File: src/rtl/multicycle_controller_if.sv
// Control/status bundle between the multicycle controller (master) and the RV32I datapath (slave).
// The mem_ready wire exists only when MEM_WAIT_EN is defined.
interface multicycle_controller_if;
  logic [6:0] opcode;
  logic [2:0] funct3;
  logic       funct7b5;
  logic       N;
  logic       Z;
  logic       C;
  logic       V;
`ifdef MEM_WAIT_EN
  logic       mem_ready;
`endif
  logic       pc_write;
  logic       adr_sel;
  logic       ir_write;
  logic       mem_wren;
  logic       regfile_wren;
  logic [1:0] result_sel;
  logic [1:0] alu_asel;
  logic [1:0] alu_bsel;
  logic [1:0] ximm_sel;
  logic [3:0] alu_control;
  logic       instr_done;
  logic       illegal;

  modport master (
    input  opcode, funct3, funct7b5, N, Z, C, V,
`ifdef MEM_WAIT_EN
    input  mem_ready,
`endif
    output pc_write, adr_sel, ir_write, mem_wren, regfile_wren, result_sel,
    output alu_asel, alu_bsel, ximm_sel, alu_control, instr_done, illegal
  );

  modport slave (
    output opcode, funct3, funct7b5, N, Z, C, V,
`ifdef MEM_WAIT_EN
    output mem_ready,
`endif
    input  pc_write, adr_sel, ir_write, mem_wren, regfile_wren, result_sel,
    input  alu_asel, alu_bsel, ximm_sel, alu_control, instr_done, illegal
  );
endinterface

File: src/rtl/multicycle_controller.sv
// Moore FSM sequencing a multicycle RV32I datapath, with the ALU decoder folded in.
// Define MEM_WAIT_EN to stall FETCH/MEMREAD/MEMWRITE on the mem_ready handshake.
module multicycle_controller #(
  parameter bit BRANCH_FULL = 1'b1
) (
  input  logic                           clk,
  input  logic                           rst_n,
  multicycle_controller_if.master        bus,
  output logic [3:0]                     dbg_state
);

  // Handshake: a memory access state completes in the cycle mem_ready=1;
  // until then the state and its selects are held and one-shot enables stay low.
  typedef enum logic [3:0] {
    FETCH = 4'd0, DECODE = 4'd1, MEMADR = 4'd2, MEMREAD = 4'd3,
    MEMWB = 4'd4, MEMWRITE = 4'd5, EXECR = 4'd6, EXECI = 4'd7,
    ALUWB = 4'd8, BRANCH = 4'd9, JAL = 4'd10, TRAP = 4'd11
  } state_t;

  localparam logic [3:0] ALU_ADD = 4'd0, ALU_SUB = 4'd1, ALU_AND = 4'd2, ALU_OR = 4'd3;
  localparam logic [3:0] ALU_XOR = 4'd4, ALU_SLT = 4'd5, ALU_SLTU = 4'd6, ALU_SLL = 4'd7;
  localparam logic [3:0] ALU_SRL = 4'd8, ALU_SRA = 4'd9;

  state_t     state, state_next;
  logic       mem_rdy;
  logic       taken;
  logic [1:0] alu_op;
  logic       pc_write_s, ir_write_s, mem_wren_s, rf_wren_s, done_s, illegal_s;

`ifdef MEM_WAIT_EN
  assign mem_rdy = bus.mem_ready;
`else
  assign mem_rdy = 1'b1;
`endif

  assign dbg_state = state;

  always_ff @(posedge clk or negedge rst_n) begin
    if (!rst_n) state <= FETCH;
    else        state <= state_next;
  end

  always_comb begin
    state_next = state;
    unique case (state)
      FETCH:    if (mem_rdy) state_next = DECODE;
      DECODE: begin
        case (bus.opcode)
          7'b0000011, 7'b0100011: state_next = MEMADR;
          7'b0110011:             state_next = EXECR;
          7'b0010011:             state_next = EXECI;
          7'b1100011:             state_next = BRANCH;
          7'b1101111:             state_next = JAL;
          default:                state_next = TRAP;
        endcase
      end
      MEMADR:   state_next = bus.opcode[5] ? MEMWRITE : MEMREAD;
      MEMREAD:  if (mem_rdy) state_next = MEMWB;
      MEMWRITE: if (mem_rdy) state_next = FETCH;
      EXECR, EXECI, JAL: state_next = (state == JAL || state == EXECR || state == EXECI) ? ALUWB : FETCH;
      MEMWB, ALUWB, BRANCH: state_next = FETCH;
      TRAP:     state_next = TRAP;
      default:  state_next = FETCH;
    endcase
  end

  // With BRANCH_FULL=0 only beq can redirect the PC.
  always_comb begin
    taken = 1'b0;
    if (BRANCH_FULL) begin
      case (bus.funct3)
        3'b000:  taken = bus.Z;
        3'b001:  taken = ~bus.Z;
        3'b100:  taken = bus.N ^ bus.V;
        3'b101:  taken = ~(bus.N ^ bus.V);
        3'b110:  taken = ~bus.C;
        3'b111:  taken = bus.C;
        default: taken = 1'b0;
      endcase
    end else begin
      taken = (bus.funct3 == 3'b000) && bus.Z;
    end
  end

  always_comb begin
    pc_write_s = 1'b0; ir_write_s = 1'b0; mem_wren_s = 1'b0;
    rf_wren_s  = 1'b0; done_s     = 1'b0; illegal_s  = 1'b0;
    bus.adr_sel    = 1'b0;
    bus.result_sel = 2'b00;
    bus.alu_asel   = 2'b00;
    bus.alu_bsel   = 2'b00;
    bus.ximm_sel   = 2'b00;
    alu_op         = 2'b00;
    unique case (state)
      FETCH: begin
        ir_write_s = mem_rdy; pc_write_s = mem_rdy;
        bus.alu_bsel = 2'b10; bus.result_sel = 2'b10;
      end
      DECODE: begin
        bus.alu_asel = 2'b01; bus.alu_bsel = 2'b01; bus.ximm_sel = 2'b10;
      end
      MEMADR: begin
        bus.alu_asel = 2'b10; bus.alu_bsel = 2'b01;
        bus.ximm_sel = bus.opcode[5] ? 2'b01 : 2'b00;
      end
      MEMREAD:  bus.adr_sel = 1'b1;
      MEMWB: begin
        bus.result_sel = 2'b01; rf_wren_s = 1'b1; done_s = 1'b1;
      end
      MEMWRITE: begin
        bus.adr_sel = 1'b1; mem_wren_s = 1'b1; done_s = mem_rdy;
      end
      EXECR: begin
        bus.alu_asel = 2'b10; alu_op = 2'b10;
      end
      EXECI: begin
        bus.alu_asel = 2'b10; bus.alu_bsel = 2'b01; alu_op = 2'b10;
      end
      ALUWB: begin
        rf_wren_s = 1'b1; done_s = 1'b1;
      end
      BRANCH: begin
        bus.alu_asel = 2'b10; alu_op = 2'b01; pc_write_s = taken; done_s = 1'b1;
      end
      JAL: begin
        bus.alu_asel = 2'b01; bus.alu_bsel = 2'b10; bus.ximm_sel = 2'b11; pc_write_s = 1'b1;
      end
      TRAP:     illegal_s = 1'b1;
      default: ;
    endcase
  end

  // The async reset already selects FETCH; gating with rst_n also kills FETCH's own enables.
  assign bus.pc_write     = pc_write_s & rst_n;
  assign bus.ir_write     = ir_write_s & rst_n;
  assign bus.mem_wren     = mem_wren_s & rst_n;
  assign bus.regfile_wren = rf_wren_s  & rst_n;
  assign bus.instr_done   = done_s     & rst_n;
  assign bus.illegal      = illegal_s  & rst_n;

  always_comb begin
    bus.alu_control = ALU_ADD;
    case (alu_op)
      2'b01: bus.alu_control = ALU_SUB;
      2'b10: begin
        case (bus.funct3)
          3'b000:  bus.alu_control = (bus.opcode[5] && bus.funct7b5) ? ALU_SUB : ALU_ADD;
          3'b001:  bus.alu_control = ALU_SLL;
          3'b010:  bus.alu_control = ALU_SLT;
          3'b011:  bus.alu_control = ALU_SLTU;
          3'b100:  bus.alu_control = ALU_XOR;
          3'b101:  bus.alu_control = bus.funct7b5 ? ALU_SRA : ALU_SRL;
          3'b110:  bus.alu_control = ALU_OR;
          default: bus.alu_control = ALU_AND;
        endcase
      end
      default: bus.alu_control = ALU_ADD;
    endcase
  end

endmodule
File: src/flat_wrapper.sv
// flat-port wrapper written by rule: the top's interface ports become plain ports
module multicycle_controller_flat 
#(
  parameter bit BRANCH_FULL = 1'b1
)
  (clk, rst_n, dbg_state, bus_opcode, bus_funct3, bus_funct7b5, bus_N, bus_Z, bus_C, bus_V, bus_pc_write, bus_adr_sel, bus_ir_write, bus_mem_wren, bus_regfile_wren, bus_result_sel, bus_alu_asel, bus_alu_bsel, bus_ximm_sel, bus_alu_control, bus_instr_done, bus_illegal);
  multicycle_controller_if bus_i ();
  input  logic clk;
  input  logic rst_n;
  output logic [3:0] dbg_state;
  input wire logic [$bits(bus_i.opcode)-1:0] bus_opcode;
  input wire logic [$bits(bus_i.funct3)-1:0] bus_funct3;
  input wire logic [$bits(bus_i.funct7b5)-1:0] bus_funct7b5;
  input wire logic [$bits(bus_i.N)-1:0] bus_N;
  input wire logic [$bits(bus_i.Z)-1:0] bus_Z;
  input wire logic [$bits(bus_i.C)-1:0] bus_C;
  input wire logic [$bits(bus_i.V)-1:0] bus_V;
  output wire logic [$bits(bus_i.pc_write)-1:0] bus_pc_write;
  output wire logic [$bits(bus_i.adr_sel)-1:0] bus_adr_sel;
  output wire logic [$bits(bus_i.ir_write)-1:0] bus_ir_write;
  output wire logic [$bits(bus_i.mem_wren)-1:0] bus_mem_wren;
  output wire logic [$bits(bus_i.regfile_wren)-1:0] bus_regfile_wren;
  output wire logic [$bits(bus_i.result_sel)-1:0] bus_result_sel;
  output wire logic [$bits(bus_i.alu_asel)-1:0] bus_alu_asel;
  output wire logic [$bits(bus_i.alu_bsel)-1:0] bus_alu_bsel;
  output wire logic [$bits(bus_i.ximm_sel)-1:0] bus_ximm_sel;
  output wire logic [$bits(bus_i.alu_control)-1:0] bus_alu_control;
  output wire logic [$bits(bus_i.instr_done)-1:0] bus_instr_done;
  output wire logic [$bits(bus_i.illegal)-1:0] bus_illegal;
  assign bus_i.opcode = bus_opcode;
  assign bus_i.funct3 = bus_funct3;
  assign bus_i.funct7b5 = bus_funct7b5;
  assign bus_i.N = bus_N;
  assign bus_i.Z = bus_Z;
  assign bus_i.C = bus_C;
  assign bus_i.V = bus_V;
  assign bus_pc_write = bus_i.pc_write;
  assign bus_adr_sel = bus_i.adr_sel;
  assign bus_ir_write = bus_i.ir_write;
  assign bus_mem_wren = bus_i.mem_wren;
  assign bus_regfile_wren = bus_i.regfile_wren;
  assign bus_result_sel = bus_i.result_sel;
  assign bus_alu_asel = bus_i.alu_asel;
  assign bus_alu_bsel = bus_i.alu_bsel;
  assign bus_ximm_sel = bus_i.ximm_sel;
  assign bus_alu_control = bus_i.alu_control;
  assign bus_instr_done = bus_i.instr_done;
  assign bus_illegal = bus_i.illegal;
  multicycle_controller #(.BRANCH_FULL(BRANCH_FULL)) u_core (.clk(clk), .rst_n(rst_n), .bus(bus_i), .dbg_state(dbg_state));
endmodule
File: config.mk
export PLATFORM = asap7
export DESIGN_NAME = multicycle_controller_flat
export DESIGN_NICKNAME = d
export VERILOG_FILES = /design/src/rtl/multicycle_controller_if.sv /design/src/rtl/multicycle_controller.sv /design/src/flat_wrapper.sv
export SDC_FILE = /design/constraint.sdc
export NUM_CORES = 1
export LEC_CHECK = 0
export ABC_AREA = 1
export BUFFER_PORTS_ARGS = -buffer_cell BUFx4_ASAP7_75t_R
export CAP_MARGIN = 15
export CELL_PAD_IN_SITES_DETAIL_PLACEMENT = 1
export CELL_PAD_IN_SITES_GLOBAL_PLACEMENT = 2
export CORE_MARGIN = 2
export CORE_UTILIZATION = 27
export CORNER = BC
export CTS_CLUSTER_SIZE = 12
export DETAILED_ROUTE_END_ITERATION = 10
export PLACE_DENSITY = 0.85
export SLEW_MARGIN = 20
export SYNTH_ARGS = -nofsm -noshare
export SYNTH_HDL_FRONTEND = slang
export SYNTH_SLANG_ARGS = --single-unit
export TNS_END_PERCENT = 50
File: constraint.sdc
# times in ps, capacitances in fF
create_clock -name clk -period 193 [get_ports clk]
set_clock_uncertainty 15 [all_clocks]
set_input_delay 9.65 -clock clk [delete_from_list [all_inputs] [get_ports clk]]
set_output_delay 9.65 -clock clk [all_outputs]
set_load 5 [all_outputs]
==> flow_summary.toml, run 1 <==
[status]
status = "finished, violations left"
violations = "negative setup slack"

[route]
wl_m2_um = 124
drtPass1Iterations = 3
ant_nets = 0
first_iter_violations = 7
wl_m4_um = 31
wire_per_inst_um = 1.678
wirelength_um = 339
m3_length_um = 160
via_per_inst = 5.188
drc = 0
via_count = 1048

[timing]
setup_slack_ps = -0.4183
finalMaxSlewViolations = 0
rsz0062_at_grt = "yes"
post-route-period-util_pct = 100.2
setup_viol = 2
max_freq_mhz = 5170
relSlewSlack_pct = 89.70
whs_ps = 5.869
hold_viol = 0
min_period_ps = 193.4
worst_pin_slew_ps = 32.96
fin_tns_setup_ps = -0.7904

[final_layout]
n_fill_cell = 283
final_cells = 202
final_common_cell = "BUFx4"
design_area_um2 = 18.34
utilization_pct = 49.29
layout.nets = 177
final_cell_mix = "BUFx4 (31), NAND2x1 (12), NOR2x1 (11)"
largest_reg_flops = 4
antennaDiodeCount = 0
layout-drive-gt1-share_pct = 60.13
syn2layout_area_growth_pct = 69.55

[critical_path]
critical_path.startpoint_type = "register"
required_ps = 168
critical_path_class = "reg -> out"
worst_setup_path_end_kind = "output pin"
r2r_cells = 9
crit_fanout = 4
arrival_ps = 169

[synthesis]
yosysSeqAreaShare_pct = 14.02
ys_ff_latch = 4
syn_area_per_cell_um2 = 0.1093
async_reset_ff_share_pct = 100.0
ys.flop_type = "DFFASRHQNx1"
synthCells = 99
syn_area_um2 = 10.82
synthTopCellsByArea = "DFFASRHQNx1 (14%), NAND2x1 (11%), NOR2x1 (11%), AOI21x1 (6.5%), OAI21x1 (6.5%)"
yosys.cell_types.count = 29
synth_top_area_share_pct = 14.02
yosys_warnings = 1
synth_top_cell_by_area = "DFFASRHQNx1"

[pwr]
p_per_area_nw_per_um2 = 43770
total_power_mw = 0.8028
ir_worst_vdd_mv = 7.001
leakage_nw = 12.40

[cts]
clock_sinks = 4
clk_path_buf_depth = 2
cts-buffers-inserted = 3
clkLatencyLatePin_ps = 26
clkTransAtPathRegs_ps = 8
cts.htree.levels = 1
root_buffer = "BUFx2"
cts_tree = "done"

[floorplan]
core-area_um2 = 37.21
start_util_pct = 29.07
die-width_um = 10.33
die_area_um2 = 106.7
io_pins = 40
std_cell_rows = 22
dieHeight_um = 10.33

[place]
post-dp-hpwl_um = 286.2
io_buffers = 39
placed_area_um2 = 16.17
gp_congestion = 0.4839
dp_slack_ps = 8.630
placedCellCount = 185

[global_route]
grt_pass1_wl_um = 572
overflow = 0
grtUsageTotal_pct = 4.146
grt_max_degree = 7
grt_pass1_vias = 1134

[min_path]
holdCritPathClass = "in -> async"

[flow_run]
cap_violations = 0
[worst max-delay path, cell delays in order, from the launching register on]
cell and delay [ps]:
DFFASRHQNx1 49, INVx2 14, NOR2x2 14, OR2x2 20, AND3x4 18, AND2x4 13, BUFx6f 13
[cells in the mapped netlist (3+ instances only)]
library cell / count
AND2x2: 7
DFFASRHQNx1: 4
OAI21x1: 6
AO21x1: 4
AND3x1: 6
AOI21x1: 6
INVx2: 4
NAND2x1: 14
INVx1: 7
OA21x2: 3
NOR2x1: 14
[metal layers]
| metal | vias to the layer above | GRT usage [%] | share of wire, % |
|---|---|---|---|
| M3 | 57 | 8.055 | 47 |
| M4 | 26 | 1.969 | 9.1 |
| M6 | 0 | 0 | 0 |
| M2 | 538 | 8.006 | 37 |
| M7 | - | 0 | 0 |
| M5 | 0 | 2.176 | 6.8 |
| M1 | 427 | - | - |
[path summary, 6_finish.rpt]
check	start	endpoint	slack, ps
min	rst_n	u_core.dbg_state[1]	6
min reg2reg	u_core.dbg_state[0]	u_core.dbg_state[1]	62
max in group asynchronous	rst_n	u_core.dbg_state[2]	144
max	u_core.dbg_state[2]	bus_regfile_wren	-0.4
min in group clk	bus_opcode[6]	u_core.dbg_state[3]	7
max reg2reg	u_core.dbg_state[1]	u_core.dbg_state[2]	17
[area by class of cell]
cell class | count | area, um2 | area share [%]
sequential | 4 | 1.516 | 8.267
multi-input combinational | 77 | 8.544 | 46.58
timing repair buffer | 56 | 5.774 | 31.48
clock buffer | 3 | 0.2187 | 1.192
inverter | 14 | 0.8311 | 4.531
tap | 44 | 1.283 | 6.995
tie | 4 | 0.1750 | 0.9539
[report_power, final]
group	switching, mW	leakage (nW)	internal [mW]	total, mW
registers	0.0109	0.447	0.0524	0.0633
clock network	0.0137	0.130	0.0205	0.0342
logic	0.379	11.8	0.326	0.705
total	0.404	12.4	0.399	0.803
[cells by family after synthesis]
logic type / Yosys count / share of synthesized area (%)
buf+inv: 17 / 10.51
simple gates: 52 / 47.71
xor+xnor: 3 / 4.447
flops: 4 / 14.02
other cells: 1 / 0.4043
compound gates: 22 / 22.91
[what timing repair did]
action	in CTS	in global routing
setup endpoints to repair	17	14
pin swaps	5	5
setup buffers	7	2
hold buffers	5	0
endpoints found under the hold margin	6	0
gates resized for setup	10	10
No activity file was read; power rests on OpenSTA's default activity.
==> inputs of run 2 (changes only) <==
Settings changed: GPL_ROUTABILITY_DRIVEN from default to 0, SETUP_SLACK_MARGIN from default to 5.0.
==> run 2 against run 1 <==
Effect of this change: the flow still finishes with violations (negative setup slack); clock-buffer cell count unchanged; combinational power up 5.7%; fmax is essentially flat; total power grew 5.1%; register-to-register slack hardly changed; clock power up 1%; die area is the same; critical path type unchanged; critical endpoint is now bus_alu_asel[1]; largest cell class unchanged; largest power group unchanged; highest routed layer unchanged.
==> flow_summary.toml, run 2 (synthesized netlist as in run 1, its figures left out) <==
[timing]
max_freq_mhz = 5172
hold_viol = 0
rsz0062_at_grt = "yes"
finalMaxSlewViolations = 0
setup_viol = 1
whs_ps = 5.718
relSlewSlack_pct = 89.48
worst_pin_slew_ps = 33.68
min_period_ps = 193.3
setup_slack_ps = -0.3341
post-route-period-util_pct = 100.2
fin_tns_setup_ps = -0.3341

[cts]
cts-buffers-inserted = 3
clk_path_buf_depth = 2
clock_sinks = 4
root_buffer = "BUFx2"
cts.htree.levels = 1
cts_tree = "done"
clkTransAtPathRegs_ps = 8
clkLatencyLatePin_ps = 26

[critical_path]
r2r_cells = 9
worst_setup_path_end_kind = "output pin"
rr_startpoint = "u_core.dbg_state[1]"
r2r-end = "u_core.dbg_state[2]"
critPathSlowestCell = "DFFASRHQNx1"
cp_cell_sequence = "BUFx3 > INVx6 > AND3x2 > NOR2x2 > NAND2x1 > BUFx4"
arrival_ps = 169
crit_family = "buffers and inverters"
r2r_setup_slack_ps = 16
critical_path_class = "reg -> out"
critPathCapture = "bus_alu_asel[1]"
critical_path.startpoint_type = "register"
crit_fanout = 4
required_ps = 168
slowest_delay_ps = 42
path_buf_inv = 3
crit_path_start = "u_core.dbg_state[1]"
crit_cells = 6

[final_layout]
final_cells = 205
final_common_cell = "BUFx4"
syn2layout_area_growth_pct = 74.26
layout.nets = 180
layout-drive-gt1-share_pct = 61.49
final_cell_mix = "BUFx4 (27), NOR2x1 (12), BUFx6f (12), BUFx3 (12), NAND2x1 (11)"
antennaDiodeCount = 0
largest_reg_flops = 4

[global_route]
gr-usage-m2_pct = 7.942
m3_usage_pct = 8.084
grt_pass1_wl_um = 576
grtUsageTotal_pct = 4.249
grt_max_degree = 7
m4_usage_pct = 2.192
overflow = 0
grt_pass1_vias = 1132
grt_busiest_layer = "M3"

[route]
via_per_inst = 5.088
via_count = 1043
drc = 0
wire_per_inst_um = 1.663
wirelength_um = 341
drtPass1Iterations = 2
first_iter_violations = 4
ant_nets = 0

[flow_run]
cap_violations = 0

[place]
placedCellCount = 185
post-dp-hpwl_um = 286.2
io_buffers = 39
dp_slack_ps = 8.630

[pwr]
ir_worst_vdd_mv = 7.010
p_int_mw = 0.4325
combPwrFrac_pct = 88.4
pwr-share-seq_pct = 7.5
swShare_pct = 48.72
p_clk_share_pct = 4.1
leakage_nw = 13.10
switching_power_mw = 0.4109
p_per_area_nw_per_um2 = 44740

[status]
status = "finished, violations left"
violations = "negative setup slack"

[floorplan]
io_pins = 40
die-width_um = 10.33
core-area_um2 = 37.21
start_util_pct = 29.07
die_area_um2 = 106.7
dieHeight_um = 10.33
std_cell_rows = 22

[min_path]
holdCritPathClass = "in -> async"
run 2: worst min path at each step:
stage | from | to | slack [ps] | cells after the start
2_1_floorplan | rst_n | u_core.dbg_state[0] | -22 | 0
6_report | rst_n | u_core.dbg_state[1] | 6 | 4
4_1_cts | rst_n | u_core.dbg_state[1] | 6 | 4
3_5_place_dp | rst_n | u_core.dbg_state[2] | -1 | 1
3_3_place_gp | rst_n | u_core.dbg_state[0] | -1 | 1
5_1_grt | bus_opcode[6] | u_core.dbg_state[3] | 6 | 3
run 2: layout make-up:
cell class / instances / area, um2
timing repair buffer: 59 / 6.269
inverter: 14 / 0.8456
clock buffer: 3 / 0.2187
fill: 273 / 18.36
multi-input combinational: 77 / 8.544
sequential: 4 / 1.516
tap: 44 / 1.283
tie: 4 / 0.1750
run 2: tightest hold or removal path, stage by stage:
cell and delay (ps):
BUFx2 10, BUFx2 11, BUFx4 18, BUFx2 18
run 2: through the flow:
stage	instance area, um2	utilization, %	power (mW)
final	18.85	50.67	0.8434
after global routing	18.85	50.67	0.8740
after CTS	18.46	49.61	0.8154
after detailed placement	16.17	43.46	0.6557
after global placement	16.17	43.46	0.6546
after floorplan	10.95	-	0.4764
run 2: metal layers:
metal / vias to the layer above / wire [um] / share of wire, %
M1: 433 / - / -
M2: 529 / 122 / 36
M3: 55 / 157 / 46
M4: 26 / 36 / 11
M5: 0 / 24 / 7.0
M6: 0 / 0 / 0
M7: - / 0 / 0
run 2: power groups by stage:
stage                     registers (mW)  logic [mW]  clock network (mW)
after floorplan                   0.0886       0.388                   0
after global placement            0.0902       0.564                   0
after detailed placement          0.0908       0.565                   0
after CTS                         0.0627       0.719              0.0338
after global routing              0.0642       0.773              0.0369
final                             0.0632       0.745              0.0346
run 2: timing repair:
item	CTS	global route
endpoints found under the hold margin	6	0
pin swaps	9	6
resized for setup	20	11
setup endpoints to repair	17	18
hold buffers	5	0
setup buffers	11	1
==> inputs of run 3 (changes only) <==
Settings changed: CELL_PAD_IN_SITES_DETAIL_PLACEMENT 1 to default, CELL_PAD_IN_SITES_GLOBAL_PLACEMENT 2 to default, CORE_UTILIZATION 27 to 48, PLACE_DENSITY 0.85 to 0.86.
==> run 3 against run 2 <==
Effect of this change: the run still ends with negative setup slack unresolved; total power shrank 1.1%; critical path depth is the same; global-route usage grew 0.93 points; design area shrank 3.2%; combinational power shrank 1%; worst hold slack gained 1.3 ps; cell count shrank 6.8%; critical path type unchanged; critical endpoint is now bus_regfile_wren.
==> flow_summary.toml, run 3 (synthesized netlist as in run 1, its figures left out) <==
[status]
status = "finished, violations left"
violations = "negative setup slack"

[cts]
root_buffer = "BUFx2"
clock_sinks = 4
clk_path_buf_depth = 2
cts_tree = "done"
clkTransAtPathRegs_ps = 9
cts.htree.levels = 1
clkLatencyLatePin_ps = 26
cts-buffers-inserted = 3

[critical_path]
critPathSlowestCell = "DFFASRHQNx1"
critical_path_class = "reg -> out"
arrival_ps = 169
crit_fanout = 4
cp_cell_sequence = "INVx2 > NOR2x2 > OR2x2 > AND3x4 > AND2x4 > BUFx6f"
critical_path.startpoint_type = "register"
required_ps = 168
slowest_delay_ps = 50
path_buf_inv = 2
worst_setup_path_end_kind = "output pin"
crit_family = "simple AND/OR/NAND/NOR gates"

[pwr]
ir_worst_vdd_mv = 20.93
total_power_mw = 0.8338
p_per_area_nw_per_um2 = 45710
leakage_nw = 12.81

[place]
io_buffers = 39
placedCellCount = 173
dp_slack_ps = 11.98
post-dp-hpwl_um = 250.6

[final_layout]
final_common_cell = "BUFx4"
layout-drive-gt1-share_pct = 61.01
antennaDiodeCount = 0
layout.nets = 178
utilization_pct = 90.92
n_fill_cell = 69
final_cells = 191
final_cell_mix = "BUFx4 (29), NOR2x1 (12), BUFx6f (12)"
syn2layout_area_growth_pct = 68.60
largest_reg_flops = 4

[global_route]
overflow = 0
grt_pass1_vias = 1033
grt_pass1_wl_um = 509
grtUsageTotal_pct = 5.176
grt_max_degree = 7

[timing]
max_freq_mhz = 5158
post-route-period-util_pct = 100.4
setup_slack_ps = -0.8619
whs_ps = 7.049
rsz0062_at_grt = "yes"
worst_pin_slew_ps = 32.53
finalMaxSlewViolations = 0
hold_viol = 0
relSlewSlack_pct = 89.83
min_period_ps = 193.9
setup_viol = 1

[route]
drc = 0
first_iter_violations = 29
via_count = 1108
drtPass1Iterations = 2
via_per_inst = 5.801
wire_per_inst_um = 1.827
ant_nets = 0
wirelength_um = 349

[floorplan]
dieHeight_um = 8.747
die_area_um2 = 76.51
io_pins = 40
start_util_pct = 53.92
std_cell_rows = 16
die-width_um = 8.747
core-area_um2 = 20.06

[min_path]
holdCritPathClass = "in -> reg"

[flow_run]
cap_violations = 0
-- run 3: what timing repair did --
action | 4_1_cts | 5_1_grt
gates cloned | 0 | 0
hold endpoints to repair | 6 | 0
pin swaps | 7 | 8
endpoints found under the setup margin | 17 | 15
resized for setup | 11 | 18
setup buffers | 9 | 1
hold buffers | 5 | 0
-- run 3: per-layer routing --
metal  wire length (um)  vias to the layer above  part of all wire, %  global-route usage (%)
M7                    0                        -                    0                       0
M6                    0                        0                    0                       0
M5                   12                        0                  3.4                   1.818
M4                   47                       18                   13                   2.588
M3                  172                       86                   49                   10.83
M2                  117                      575                   34                   9.854
M1                    -                      429                    -                       -
-- run 3: cell type report --
| class | instances | area (um2) | area share [%] |
|---|---|---|---|
| sequential | 4 | 1.516 | 8.313 |
| clock buffer | 3 | 0.2187 | 1.199 |
| tie | 4 | 0.1750 | 0.9592 |
| inverter | 14 | 0.8456 | 4.636 |
| tap | 32 | 0.9331 | 5.116 |
| multi-input combinational | 77 | 8.486 | 46.52 |
| timing repair buffer | 57 | 6.065 | 33.25 |
-- run 3: worst min-delay path, stage by stage --
cell    delay [ps]
BUFx4           17
OA21x2          18
AO21x2          15
-- run 3: worst paths after layout --
path | to | startpoint | slack [ps] | cells past startpoint
max | bus_regfile_wren | u_core.dbg_state[2] | -0.9 | 6
min | u_core.dbg_state[3] | bus_opcode[6] | 7 | 3
max reg2reg | u_core.dbg_state[2] | u_core.dbg_state[1] | 14 | 9
min reg2reg | u_core.dbg_state[3] | u_core.dbg_state[1] | 52 | 3
max in group asynchronous | u_core.dbg_state[1] | rst_n | 142 | 4
min in group asynchronous | u_core.dbg_state[0] | rst_n | 8 | 4
-- run 3: power breakdown --
part	switching, mW	internal [mW]
registers	0.0108	0.0523
clock network	0.0145	0.0205
logic	0.387	0.348
total	0.413	0.421
-- run 3: stage by stage --
stage / area (um2) / setup TNS, ps
after floorplan: 10.95 / 0
after global placement: 15.82 / 0
after detailed placement: 15.82 / 0
after CTS: 17.69 / 0
after global routing: 18.24 / -11.61
final: 18.24 / -0.8619
